===== config.mk =====
export PLATFORM = ihp-sg13g2
export DESIGN_NAME = map_row_prefetch_flat
export DESIGN_NICKNAME = d
export VERILOG_FILES = /design/src/rtl/map_row_prefetch_pkg.sv /design/src/rtl/map_row_prefetch_if.sv /design/src/rtl/map_row_prefetch_buffer.sv /design/src/rtl/map_row_prefetch.sv /design/src/flat_wrapper.sv
export SDC_FILE = /design/constraint.sdc
export NUM_CORES = 1
export LEC_CHECK = 0
export BUFFER_PORTS_ARGS = -buffer_cell sg13g2_buf_1
export CAP_MARGIN = 20
export CORE_UTILIZATION = 45
export DETAILED_ROUTE_END_ITERATION = 8
export PLACE_DENSITY = 0.68
export SYNTH_ARGS = -nofsm -noshare
export SYNTH_HDL_FRONTEND = slang
export SYNTH_SLANG_ARGS = --single-unit

===== constraint.sdc =====
create_clock -name clk -period 1.4 [get_ports clk]
set_input_delay 0.28 -clock clk [delete_from_list [all_inputs] [get_ports clk]]
set_output_delay 0.28 -clock clk [all_outputs]
set_load 0.005 [all_outputs]

===== src/rtl/map_row_prefetch_pkg.sv =====
// Shared types and derivations for the map row prefetcher.
// Geometry helpers, FSM encoding and the 2-bit wall-ID type.
package map_row_prefetch_pkg;

  localparam int unsigned POS_W  = 10;
  localparam int unsigned WALL_W = 2;

  typedef logic [WALL_W-1:0] wall_id_t;

  typedef enum logic [1:0] {
    ST_IDLE  = 2'd0,
    ST_FETCH = 2'd1,
    ST_READY = 2'd2
  } state_t;

  // Cells per map row.
  function automatic int unsigned map_width(input int unsigned wbits);
    return 32'd1 << wbits;
  endfunction

  // First line past the overlay window (one extra line so the last row is shown fully).
  function automatic int unsigned ovl_h(input int unsigned hbits, input int unsigned scale);
    return (32'd1 << (hbits + scale)) + 32'd1;
  endfunction

endpackage


===== src/rtl/map_row_prefetch_if.sv =====
// Map ROM handshake and overlay read port of the map row prefetcher.
// master = prefetcher side, slave = ROM arbiter / overlay side.
interface map_row_prefetch_if
  import map_row_prefetch_pkg::*;
#(
  parameter int unsigned MAP_WBITS = 4,
  parameter int unsigned MAP_HBITS = 4
) ();

  logic                 o_rom_req;
  logic                 i_rom_gnt;
  logic [MAP_WBITS-1:0] o_rom_col;
  logic [MAP_HBITS-1:0] o_rom_row;
  wall_id_t             i_rom_val;
  logic [MAP_WBITS-1:0] i_ovl_col;
  wall_id_t             o_ovl_val;
  logic                 o_ovl_valid;

  modport master (
    output o_rom_req, o_rom_col, o_rom_row, o_ovl_val, o_ovl_valid,
    input  i_rom_gnt, i_rom_val, i_ovl_col
  );

  modport slave (
    input  o_rom_req, o_rom_col, o_rom_row, o_ovl_val, o_ovl_valid,
    output i_rom_gnt, i_rom_val, i_ovl_col
  );

endinterface


===== src/rtl/map_row_prefetch_buffer.sv =====
// map_row_buffer: one map row of wall IDs with a single write port,
// a bulk load (row promote) and a combinational read mux.
module map_row_buffer
  import map_row_prefetch_pkg::*;
#(
  parameter  int unsigned MAP_WBITS = 4,
  localparam int unsigned MAP_WIDTH = 1 << MAP_WBITS
) (
  input  logic                          clk,
  input  logic                          rst_n,
  input  logic                          wr_en,
  input  logic [MAP_WBITS-1:0]          wr_addr,
  input  wall_id_t                      wr_data,
  input  logic                          load_en,
  input  wall_id_t [MAP_WIDTH-1:0]      load_row,
  input  logic [MAP_WBITS-1:0]          rd_addr,
  output wall_id_t                      rd_data,
  output wall_id_t [MAP_WIDTH-1:0]      row_o
);

  wall_id_t [MAP_WIDTH-1:0] mem_q, mem_d;

  // Bulk load wins over a single-cell write.
  always_comb begin
    mem_d = mem_q;
    if (load_en) begin
      mem_d = load_row;
    end else if (wr_en) begin
      mem_d[wr_addr] = wr_data;
    end
  end

  always_ff @(posedge clk or negedge rst_n) begin
    if (!rst_n) begin
      mem_q <= '0;
    end else begin
      mem_q <= mem_d;
    end
  end

  assign rd_data = mem_q[rd_addr];
  assign row_o   = mem_q;

endmodule


===== src/rtl/map_row_prefetch.sv =====
// Fetches next scanline's map row during hblank and promotes it at line start.
// Optional MAP_PREFETCH_STATS_EN adds o_miss_count (saturating aborted-fetch count).
module map_row_prefetch
  import map_row_prefetch_pkg::*;
#(
  parameter int unsigned H_VIEW    = 640,
  parameter int unsigned MAP_WBITS = 4,
  parameter int unsigned MAP_HBITS = 4,
  parameter int unsigned MAP_SCALE = 3
) (
  input  logic              clk,
  input  logic              reset_n,
  input  logic [POS_W-1:0]  hpos,
  input  logic [POS_W-1:0]  vpos,
  map_row_prefetch_if.master bus,
  output logic              o_busy
`ifdef MAP_PREFETCH_STATS_EN
  ,
  output logic [7:0]        o_miss_count
`endif
);

  localparam int unsigned          MAP_WIDTH  = map_width(MAP_WBITS);
  localparam int unsigned          OVL_H      = ovl_h(MAP_HBITS, MAP_SCALE);
  localparam logic [MAP_WBITS-1:0] LAST_COL   = MAP_WBITS'(MAP_WIDTH - 1);
  localparam logic [POS_W-1:0]     H_VIEW_POS = POS_W'(H_VIEW);

  state_t               state_q, state_d;
  logic [MAP_WBITS-1:0] col_q, col_d;
  logic [MAP_HBITS-1:0] fetch_tag_q, fetch_tag_d;
  logic [MAP_HBITS-1:0] disp_tag_q, disp_tag_d;
  logic                 ovl_valid_q, ovl_valid_d;
  logic                 rom_req_q, rom_req_d;
  logic                 busy_q, busy_d;

  logic                 fb_wr_en;
  logic                 promote;
  logic                 miss_ev;

  logic [POS_W-1:0]     nv;
  logic [MAP_HBITS-1:0] target_row;
  logic                 line_start;
  logic                 hblank_start;
  logic                 nv_in_map;
  logic                 line_past_map;

  assign nv            = vpos + POS_W'(1);
  assign target_row    = nv[MAP_SCALE +: MAP_HBITS];
  assign line_start    = (hpos == '0);
  assign hblank_start  = (hpos == H_VIEW_POS);
  assign nv_in_map     = (32'(nv) < OVL_H);
  assign line_past_map = (32'(vpos) >= OVL_H);

  // Next-state and buffer control; line start outranks any grant in the same cycle.
  always_comb begin
    state_d     = state_q;
    col_d       = col_q;
    fetch_tag_d = fetch_tag_q;
    disp_tag_d  = disp_tag_q;
    ovl_valid_d = ovl_valid_q;
    fb_wr_en    = 1'b0;
    promote     = 1'b0;
    miss_ev     = 1'b0;

    unique case (state_q)
      ST_IDLE: begin
        if (line_start) begin
          if (line_past_map) begin
            ovl_valid_d = 1'b0;
          end
        end else if (hblank_start && nv_in_map &&
                     ((disp_tag_q != target_row) || !ovl_valid_q)) begin
          state_d     = ST_FETCH;
          fetch_tag_d = target_row;
          col_d       = '0;
        end
      end

      ST_FETCH: begin
        if (line_start) begin
          state_d     = ST_IDLE;
          ovl_valid_d = 1'b0;
          miss_ev     = 1'b1;
        end else if (bus.i_rom_gnt) begin
          fb_wr_en = 1'b1;
          if (col_q == LAST_COL) begin
            state_d = ST_READY;
          end else begin
            col_d = col_q + MAP_WBITS'(1);
          end
        end
      end

      ST_READY: begin
        if (line_start) begin
          state_d     = ST_IDLE;
          promote     = 1'b1;
          disp_tag_d  = fetch_tag_q;
          ovl_valid_d = 1'b1;
        end else if (hblank_start) begin
          // A stale, never-promoted row is thrown away.
          if (nv_in_map) begin
            state_d     = ST_FETCH;
            fetch_tag_d = target_row;
            col_d       = '0;
          end else begin
            state_d = ST_IDLE;
          end
        end
      end

      default: begin
        state_d = ST_IDLE;
      end
    endcase
  end

  assign rom_req_d = (state_d == ST_FETCH);
  assign busy_d    = (state_d != ST_IDLE);

  always_ff @(posedge clk or negedge reset_n) begin
    if (!reset_n) begin
      state_q     <= ST_IDLE;
      col_q       <= '0;
      fetch_tag_q <= '0;
      disp_tag_q  <= '0;
      ovl_valid_q <= 1'b0;
      rom_req_q   <= 1'b0;
      busy_q      <= 1'b0;
    end else begin
      state_q     <= state_d;
      col_q       <= col_d;
      fetch_tag_q <= fetch_tag_d;
      disp_tag_q  <= disp_tag_d;
      ovl_valid_q <= ovl_valid_d;
      rom_req_q   <= rom_req_d;
      busy_q      <= busy_d;
    end
  end

  wall_id_t [MAP_WIDTH-1:0] fetch_row;
  wall_id_t [MAP_WIDTH-1:0] disp_row_unused;
  wall_id_t                 fetch_rd_unused;
  wall_id_t                 disp_rd;

  map_row_buffer #(.MAP_WBITS(MAP_WBITS)) u_fetch_buf (
    .clk      (clk),
    .rst_n    (reset_n),
    .wr_en    (fb_wr_en),
    .wr_addr  (col_q),
    .wr_data  (bus.i_rom_val),
    .load_en  (1'b0),
    .load_row ('0),
    .rd_addr  (col_q),
    .rd_data  (fetch_rd_unused),
    .row_o    (fetch_row)
  );

  map_row_buffer #(.MAP_WBITS(MAP_WBITS)) u_disp_buf (
    .clk      (clk),
    .rst_n    (reset_n),
    .wr_en    (1'b0),
    .wr_addr  ('0),
    .wr_data  ('0),
    .load_en  (promote),
    .load_row (fetch_row),
    .rd_addr  (bus.i_ovl_col),
    .rd_data  (disp_rd),
    .row_o    (disp_row_unused)
  );

  assign bus.o_rom_req   = rom_req_q;
  assign bus.o_rom_col   = col_q;
  assign bus.o_rom_row   = fetch_tag_q;
  assign bus.o_ovl_valid = ovl_valid_q;
  assign bus.o_ovl_val   = ovl_valid_q ? disp_rd : '0;
  assign o_busy          = busy_q;

`ifdef MAP_PREFETCH_STATS_EN
  logic [7:0] miss_q, miss_d;

  // Saturating count of fetches starved past line start.
  always_comb begin
    miss_d = miss_q;
    if (miss_ev && (miss_q != 8'hFF)) begin
      miss_d = miss_q + 8'd1;
    end
  end

  always_ff @(posedge clk or negedge reset_n) begin
    if (!reset_n) begin
      miss_q <= '0;
    end else begin
      miss_q <= miss_d;
    end
  end

  assign o_miss_count = miss_q;
`else
  logic miss_unused;
  assign miss_unused = miss_ev;
`endif

endmodule


===== src/flat_wrapper.sv =====
// flat-port wrapper written by rule: the top's interface ports become plain ports
module map_row_prefetch_flat import map_row_prefetch_pkg::*;
#(
  parameter int unsigned H_VIEW    = 640,
  parameter int unsigned MAP_WBITS = 4,
  parameter int unsigned MAP_HBITS = 4,
  parameter int unsigned MAP_SCALE = 3
)
  (clk, reset_n, hpos, vpos, o_busy, bus_o_rom_req, bus_o_rom_col, bus_o_rom_row, bus_o_ovl_val, bus_o_ovl_valid, bus_i_rom_gnt, bus_i_rom_val, bus_i_ovl_col);
  map_row_prefetch_if #(.MAP_WBITS(MAP_WBITS), .MAP_HBITS(MAP_HBITS)) bus_i ();
  input  logic clk;
  input  logic reset_n;
  input  logic [POS_W-1:0] hpos;
  input  logic [POS_W-1:0] vpos;
  output logic o_busy;
  output wire logic [$bits(bus_i.o_rom_req)-1:0] bus_o_rom_req;
  output wire logic [$bits(bus_i.o_rom_col)-1:0] bus_o_rom_col;
  output wire logic [$bits(bus_i.o_rom_row)-1:0] bus_o_rom_row;
  output wire logic [$bits(bus_i.o_ovl_val)-1:0] bus_o_ovl_val;
  output wire logic [$bits(bus_i.o_ovl_valid)-1:0] bus_o_ovl_valid;
  input wire logic [$bits(bus_i.i_rom_gnt)-1:0] bus_i_rom_gnt;
  input wire logic [$bits(bus_i.i_rom_val)-1:0] bus_i_rom_val;
  input wire logic [$bits(bus_i.i_ovl_col)-1:0] bus_i_ovl_col;
  assign bus_o_rom_req = bus_i.o_rom_req;
  assign bus_o_rom_col = bus_i.o_rom_col;
  assign bus_o_rom_row = bus_i.o_rom_row;
  assign bus_o_ovl_val = bus_i.o_ovl_val;
  assign bus_o_ovl_valid = bus_i.o_ovl_valid;
  assign bus_i.i_rom_gnt = bus_i_rom_gnt;
  assign bus_i.i_rom_val = bus_i_rom_val;
  assign bus_i.i_ovl_col = bus_i_ovl_col;
  map_row_prefetch #(.H_VIEW(H_VIEW), .MAP_WBITS(MAP_WBITS), .MAP_HBITS(MAP_HBITS), .MAP_SCALE(MAP_SCALE)) u_core (.clk(clk), .reset_n(reset_n), .hpos(hpos), .vpos(vpos), .bus(bus_i), .o_busy(o_busy));
endmodule

==> results of run 1 <==
## repair_timing
action                                  CTS  global route
endpoints found under the setup margin    0             2
gates resized for setup                   0             6
endpoints found under the hold margin     0             0
setup buffers                             0             2
## Yosys cell counts
master,instances
dfrbpq_1,80
mux2_1,72
nand2_1,13
mux4_1,10
nand3_1,8
nor2_1,8
o21ai_1,7
buf_1,6
inv_1,6
nor2b_1,6
nor3_1,6
xnor2_1,6
a21oi_1,5
and2_1,5
buf_2,4
a22oi_1,3
and3_1,3
and4_1,3
nand4_1,3
nor4_2,3
nand2b_1,2
nand3b_1,2
nor3_2,2
nor4_1,2
or2_2,2
xor2_1,2
a21o_1,1
a221oi_1,1
buf_4,1
nor2_2,1
## power groups by stage
stage	combinational (mW)	sequential, mW	clock [mW]
CTS	0.464	3.60	1.43
global route	0.515	3.62	1.52
global placement	0.453	3.62	0
finish	0.459	3.59	1.40
floorplan	0.306	3.57	0
detailed placement	0.460	3.63	0
## worst min path at each step
stage	startpoint	depth (start not counted)	to
6_report	bus_i_rom_val[1]	2	u_core.u_fetch_buf.row_o[27]
5_1_grt	bus_i_rom_val[1]	2	u_core.u_fetch_buf.row_o[27]
4_1_cts	bus_i_rom_val[1]	2	u_core.u_fetch_buf.row_o[27]
3_5_place_dp	u_core.u_disp_buf.row_o[5]	1	u_core.u_disp_buf.row_o[5]
3_3_place_gp	u_core.u_disp_buf.row_o[6]	1	u_core.u_disp_buf.row_o[6]
2_1_floorplan	u_core.u_fetch_buf.row_o[16]	1	u_core.u_fetch_buf.row_o[16]
## metal layers
metal,up-vias,share of wire,global-route usage
Metal2,1024,0.52,0.144
Metal4,0,0.0058,0
Metal5,-,0,0
Metal1,1272,-,-
Metal3,10,0.47,0.110
## per-stage QoR
stage,util,setup slack (ns),cells,TNS (ns),instance area (um^2)
4_1_cts,0.541,0.0179,367,0,7700
2_1_floorplan,-,0.0237,273,0,6710
3_3_place_gp,0.513,-0.00580,350,-0.0324,7310
6_report,0.543,0.0417,369,0,7720
3_5_place_dp,0.513,-0.0132,350,-0.0317,7310
5_1_grt,0.543,-0.0402,369,-0.0464,7720
## registers in the layout, indices dropped and copies added, names as in the netlist
register,count
u_core.state_q,2
u_core.o_busy,1
u_core.u_fetch_buf.row_o,32
u_core.bus.o_rom_row,4
u_core.bus.o_ovl_valid,1
u_core.bus.o_rom_col,4
u_core.u_disp_buf.row_o,32
u_core.disp_tag_q,4
## cell type report
| type | instances | area share |
|---|---|---|
| Timing Repair Buffer | 90 | 0.0918 |
| Clock buffer | 17 | 0.0507 |
| Multi-Input combinational cell | 176 | 0.345 |
| Inverter | 6 | 0.00423 |
| Sequential cell | 80 | 0.509 |
## critical path, delay by kind of cell (launching register included)
kind	cells	cell delay [ns]
DFF	1	0.18
and+or+nand+nor	1	0.08
buffers and inverters	1	0.08
muxes	2	0.41
## cells by family after synthesis
logic type             after synthesis  share of synthesized area
multiplexers                        82                      0.252
flip-flops                          80                      0.584
AND/OR/NAND/NOR                     69                      0.103
AO/OA/AOI/OAI                       17                     0.0251
buffers and inverters               17                     0.0189
XOR/XNOR                             8                     0.0173
==> results.yml, run 1 <==
run_status:
  status: "complete, but fails checks"
  violations: "max-fanout violations"
placement:
  gp_congestion: 0.552
  hpwlAfterDp_um: 8480
  port_buffers: 41
route:
  metal4_length_um: 62
  drc: 0
  first_pass_iters: 4
  metal2_length_um: 5540
  drt_iter0_drc: 99
  num_vias: 2306
  route.metal3.wl_um: 5060
  avgViaCountPerCell: 6.25
  postRouteAntennaNets: 0
  post_drt_wl_per_cell_um: 28.9
  finalWirelength_um: 10700
clock_network:
  cts_tree: "done"
  worstSkewPairLatency_ns: 0.33
  ctsHoldBuffers: 0
  clkSlewWorstSetupHoldPaths_ns: 0.03
  cts_buffers: 17
  cts.htree.levels: 4
  cts_sinks: 80
  cts_buffer_depth: 2
  cts-root-buf: "buf_4"
global_route:
  antenna_found_initial: 0
  grt_max_degree: 17
  grt_usage: 0.0628
  grt_pass1_vias: 2647
  gr-total-overflow: 0
  grt_pass1_wl_um: 17000
final_layout:
  antennaDiodeCount: 0
  final_common_cell: "buf_1"
  final_cell_mix: "buf_1 (76), dfrbpq_1 (75), mux2_1 (72)"
  nNetsFinal: 400
  multi_input_area_um2: 2660
  drive_above_1_share: 0.119
  synthToLayoutAreaGrowth_pct: 15.1
  regArea_um2: 3930
  n_fill_cell: 730
power_and_ir_drop:
  pwr-share-comb: 0.084
  p_sw_frac: 0.163
  p_leak_nw: 456
  p_total_mw: 5.45
  ir_drop_mv: 6.01
  p_switching_mw: 0.891
  power_frac_seq: 0.659
  intPower_mw: 4.56
  power_per_cell_area_nw_per_um2: 706
  pwr-share-clk: 0.257
synth:
  ys_seq_area_frac: 0.584
  yosysTopAreaCell: "dfrbpq_1"
  synth_cell_types: 30
  synth.top_cell.area_share: 0.584
  synth_area_um2: 6710
  yosys_warnings: 1
  ys_ff_latch: 80
  avgSynthCellArea_um2: 24.6
  syn_inst: 273
  syn_nets: 302
  synthTopCellsByArea: "dfrbpq_1 (58%), mux2_1 (19%), mux4_1 (5.7%), nand2_1 (1.4%), xnor2_1 (1.3%)"
setup_path:
  critical_path.max_stage_delay_ns: 0.21
  reg2regPathDepth: 7
  crit_path_end: "bus_o_ovl_val[0]"
  critical_path_peak_fanout: 2
  crit_start: "u_core.u_disp_buf.row_o[30]"
  cp-end-kind: "output pin"
  regToRegSetupSlack_ns: 0.18
  path_cells: "mux4_1, mux4_1, and2_1, buf_2"
  cpMaxStageDelayCell: "mux4_1"
  worstReg2RegStart: "u_core.disp_tag_q[3]"
  worst_ep_required_time_ns: 1.12
  start_kind: "register"
  cp_data_arrival_time_ns: 1.08
  cpMostUsedCell: "mux4_1"
  worst_r2r_endpoint: "u_core.state_q[0]"
  worst-setup-path-type: "register to output pin"
timing:
  tightest_slew_ns: 0.241
  period_minus_slack_ns: 1.36
  rsz0062_at_grt: "yes"
  drv_fanout: 1
  slew_viol_final: 0
  slew_headroom: 0.904
  setup_viol: 0
  whs_ns: 0.210
  hold_viol_final: 0
  finClkSkew_ns: 0.00340
  timing.fmax_mhz: 736
  final.period_utilization: 0.970
floorplanning:
  die_area_um2: 24700
  die_w_um: 157
  chipHeight_um: 157
  num_rows: 31
  io-pin-count: 42
  num_tap_cells: 0
  start_util: 0.471
  fp.coreArea_um2: 14200
worst_hold_path:
  hold_class: "primary input to register"
run:
  maxCapViolCount: 0
(Power assumes the default switching activity.)
==> run 2, diff against run 1 <==
--- a/config.mk
+++ b/config.mk
@@ -7,9 +7,11 @@
 export LEC_CHECK = 0
 export BUFFER_PORTS_ARGS = -buffer_cell sg13g2_buf_1
 export CAP_MARGIN = 20
-export CORE_UTILIZATION = 45
+export CELL_PAD_IN_SITES_DETAIL_PLACEMENT = 0
+export CELL_PAD_IN_SITES_GLOBAL_PLACEMENT = 1
+export CORE_UTILIZATION = 44
 export DETAILED_ROUTE_END_ITERATION = 8
-export PLACE_DENSITY = 0.68
+export PLACE_DENSITY_LB_ADDON = 0.1
 export SYNTH_ARGS = -nofsm -noshare
 export SYNTH_HDL_FRONTEND = slang
 export SYNTH_SLANG_ARGS = --single-unit
==> run 2 against run 1 <==
  * The flow still finishes with violations (max-fanout violations)
  * First-iteration DRC count increased by 21%
  * Utilization decreased by 1.8 points
  * Count of clock-buffer cells in the layout unchanged
  * Sequential power about the same
  * Hold slack got worse by 0.032 ns
  * Global-route usage about the same
  * Total power increased by 0.41%
  * Critical path depth unchanged
  * Via count increased by 2.8%
  * Clock power about the same
  * Sequential cell count unchanged
  * Critical path type unchanged
  * Critical endpoint is now bus_o_ovl_val[1]
  * Highest routed layer unchanged
==> results.yml, run 2 (synthesized netlist as in run 1, its figures left out) <==
final_layout:
  n_fill_cell: 808
  post-route-util: 0.525
  drive_above_1_share: 0.131
  final_common_cell: "buf_1"
  antennaDiodeCount: 0
  multi_input_area_um2: 2660
  regArea_um2: 3930
  final_cell_mix: "buf_1 (77), dfrbpq_1 (74), mux2_1 (72)"
  nNetsFinal: 405
  synthToLayoutAreaGrowth_pct: 16.3
setup_path:
  worst_ep_required_time_ns: 1.12
  cpMaxStageDelayCell: "mux4_1"
  critical_path.max_stage_delay_ns: 0.22
  start_kind: "register"
  path_cells: "mux4_1, mux4_1, and2_1, buf_2"
  worst-setup-path-type: "register to output pin"
  critical_path_peak_fanout: 2
  cp-end-kind: "output pin"
  cpMostUsedCell: "mux4_1"
  cp_data_arrival_time_ns: 1.09
route:
  postRouteAntennaNets: 0
  first_pass_iters: 4
  avgViaCountPerCell: 6.34
  finalWirelength_um: 11000
  num_vias: 2370
  drc: 0
  drt_iter0_drc: 120
  post_drt_wl_per_cell_um: 29.3
global_route:
  grt_pass1_vias: 2640
  grt.busiest_layer: "Metal2"
  use_metal4: 0
  antenna_found_initial: 0
  grt_max_degree: 17
  grt_pass1_wl_um: 17600
  gr-total-overflow: 0
  metal2_usage: 0.148
  use_metal3: 0.107
  grt_usage: 0.0625
clock_network:
  clkSlewWorstSetupHoldPaths_ns: 0.03
  cts_buffers: 17
  cts.htree.levels: 4
  worstSkewPairLatency_ns: 0.33
  cts_sinks: 80
  cts-root-buf: "buf_4"
  cts_buffer_depth: 2
  cts_tree: "done"
timing:
  tightest_slew_ns: 0.291
  setup_viol: 0
  timing.fmax_mhz: 730
  whs_ns: 0.178
  period_minus_slack_ns: 1.37
  hold_viol_final: 0
  rsz0062_at_grt: "yes"
  finClkSkew_ns: 0.00193
  slew_viol_final: 0
  slew_headroom: 0.884
  layout_setup_ws_ns: 0.0297
  drv_fanout: 1
  final.period_utilization: 0.979
floorplanning:
  die_w_um: 158
  io-pin-count: 42
  num_rows: 32
  start_util: 0.451
  fp.coreArea_um2: 14900
  die_area_um2: 25100
  num_tap_cells: 0
  chipHeight_um: 158
placement:
  port_buffers: 41
  hpwlAfterDp_um: 8770
  pre_cts_slack_ns: -0.0452
  gp_congestion: 0.457
worst_hold_path:
  hold_class: "primary input to register"
power_and_ir_drop:
  power_per_cell_area_nw_per_um2: 701
  p_total_mw: 5.47
  ir_drop_mv: 6.56
  p_leak_nw: 486
run:
  maxCapViolCount: 0
run_status:
  violations: "max-fanout violations"
  status: "complete, but fails checks"
## run 2: routing by layer
metal	vias up	wire length, um
Metal1	1275	-
Metal3	28	5220
Metal5	-	0
Metal2	1067	5650
Metal4	0	108
## run 2: worst paths after layout
check | from | end | slack [ns] | cells after the start
max | u_core.u_disp_buf.row_o[29] | bus_o_ovl_val[1] | 0.03 | 4
max in group asynchronous | reset_n | u_core.u_fetch_buf.row_o[30] | 0.76 | 3
min | bus_i_rom_val[1] | u_core.u_fetch_buf.row_o[3] | 0.18 | 2
min reg2reg | u_core.u_fetch_buf.row_o[1] | u_core.u_disp_buf.row_o[1] | 0.31 | 1
min in group asynchronous | reset_n | u_core.u_fetch_buf.row_o[21] | 0.26 | 1
max reg2reg | u_core.state_q[0] | u_core.u_fetch_buf.row_o[25] | 0.10 | 7
## run 2: worst max-delay path, delay by kind of cell, from the launching register on
family / cells / cell delay, ns
mux: 2 / 0.41
flops: 1 / 0.19
simple gates: 1 / 0.09
buf+inv: 1 / 0.07
## run 2: cell type report
cell class / count / share of cell area
inverter: 6 / 0.00419
sequential: 80 / 0.504
clock buffer: 17 / 0.0502
multi-input combinational: 176 / 0.341
timing repair buffer: 95 / 0.101
## run 2: power by group
| group | switching [mW] | total [mW] | internal, mW |
|---|---|---|---|
| Clock | 0.550 | 1.41 | 0.859 |
| Combinational | 0.239 | 0.494 | 0.256 |
| Sequential | 0.116 | 3.57 | 3.45 |
| Total | 0.904 | 5.47 | 4.57 |
## run 2: timing repair
item,CTS,global route
endpoints found under the setup margin,0,2
setup buffers,0,1
hold buffers,0,0
gates resized for setup,0,7
## run 2: metrics by stage
stage,TNS (ns),cell area (um^2),cells
floorplan,0,6710,273
global placement,-0.134,7390,356
detailed placement,-0.266,7390,356
CTS,0,7780,373
global route,-0.0482,7800,374
finish,0,7800,374
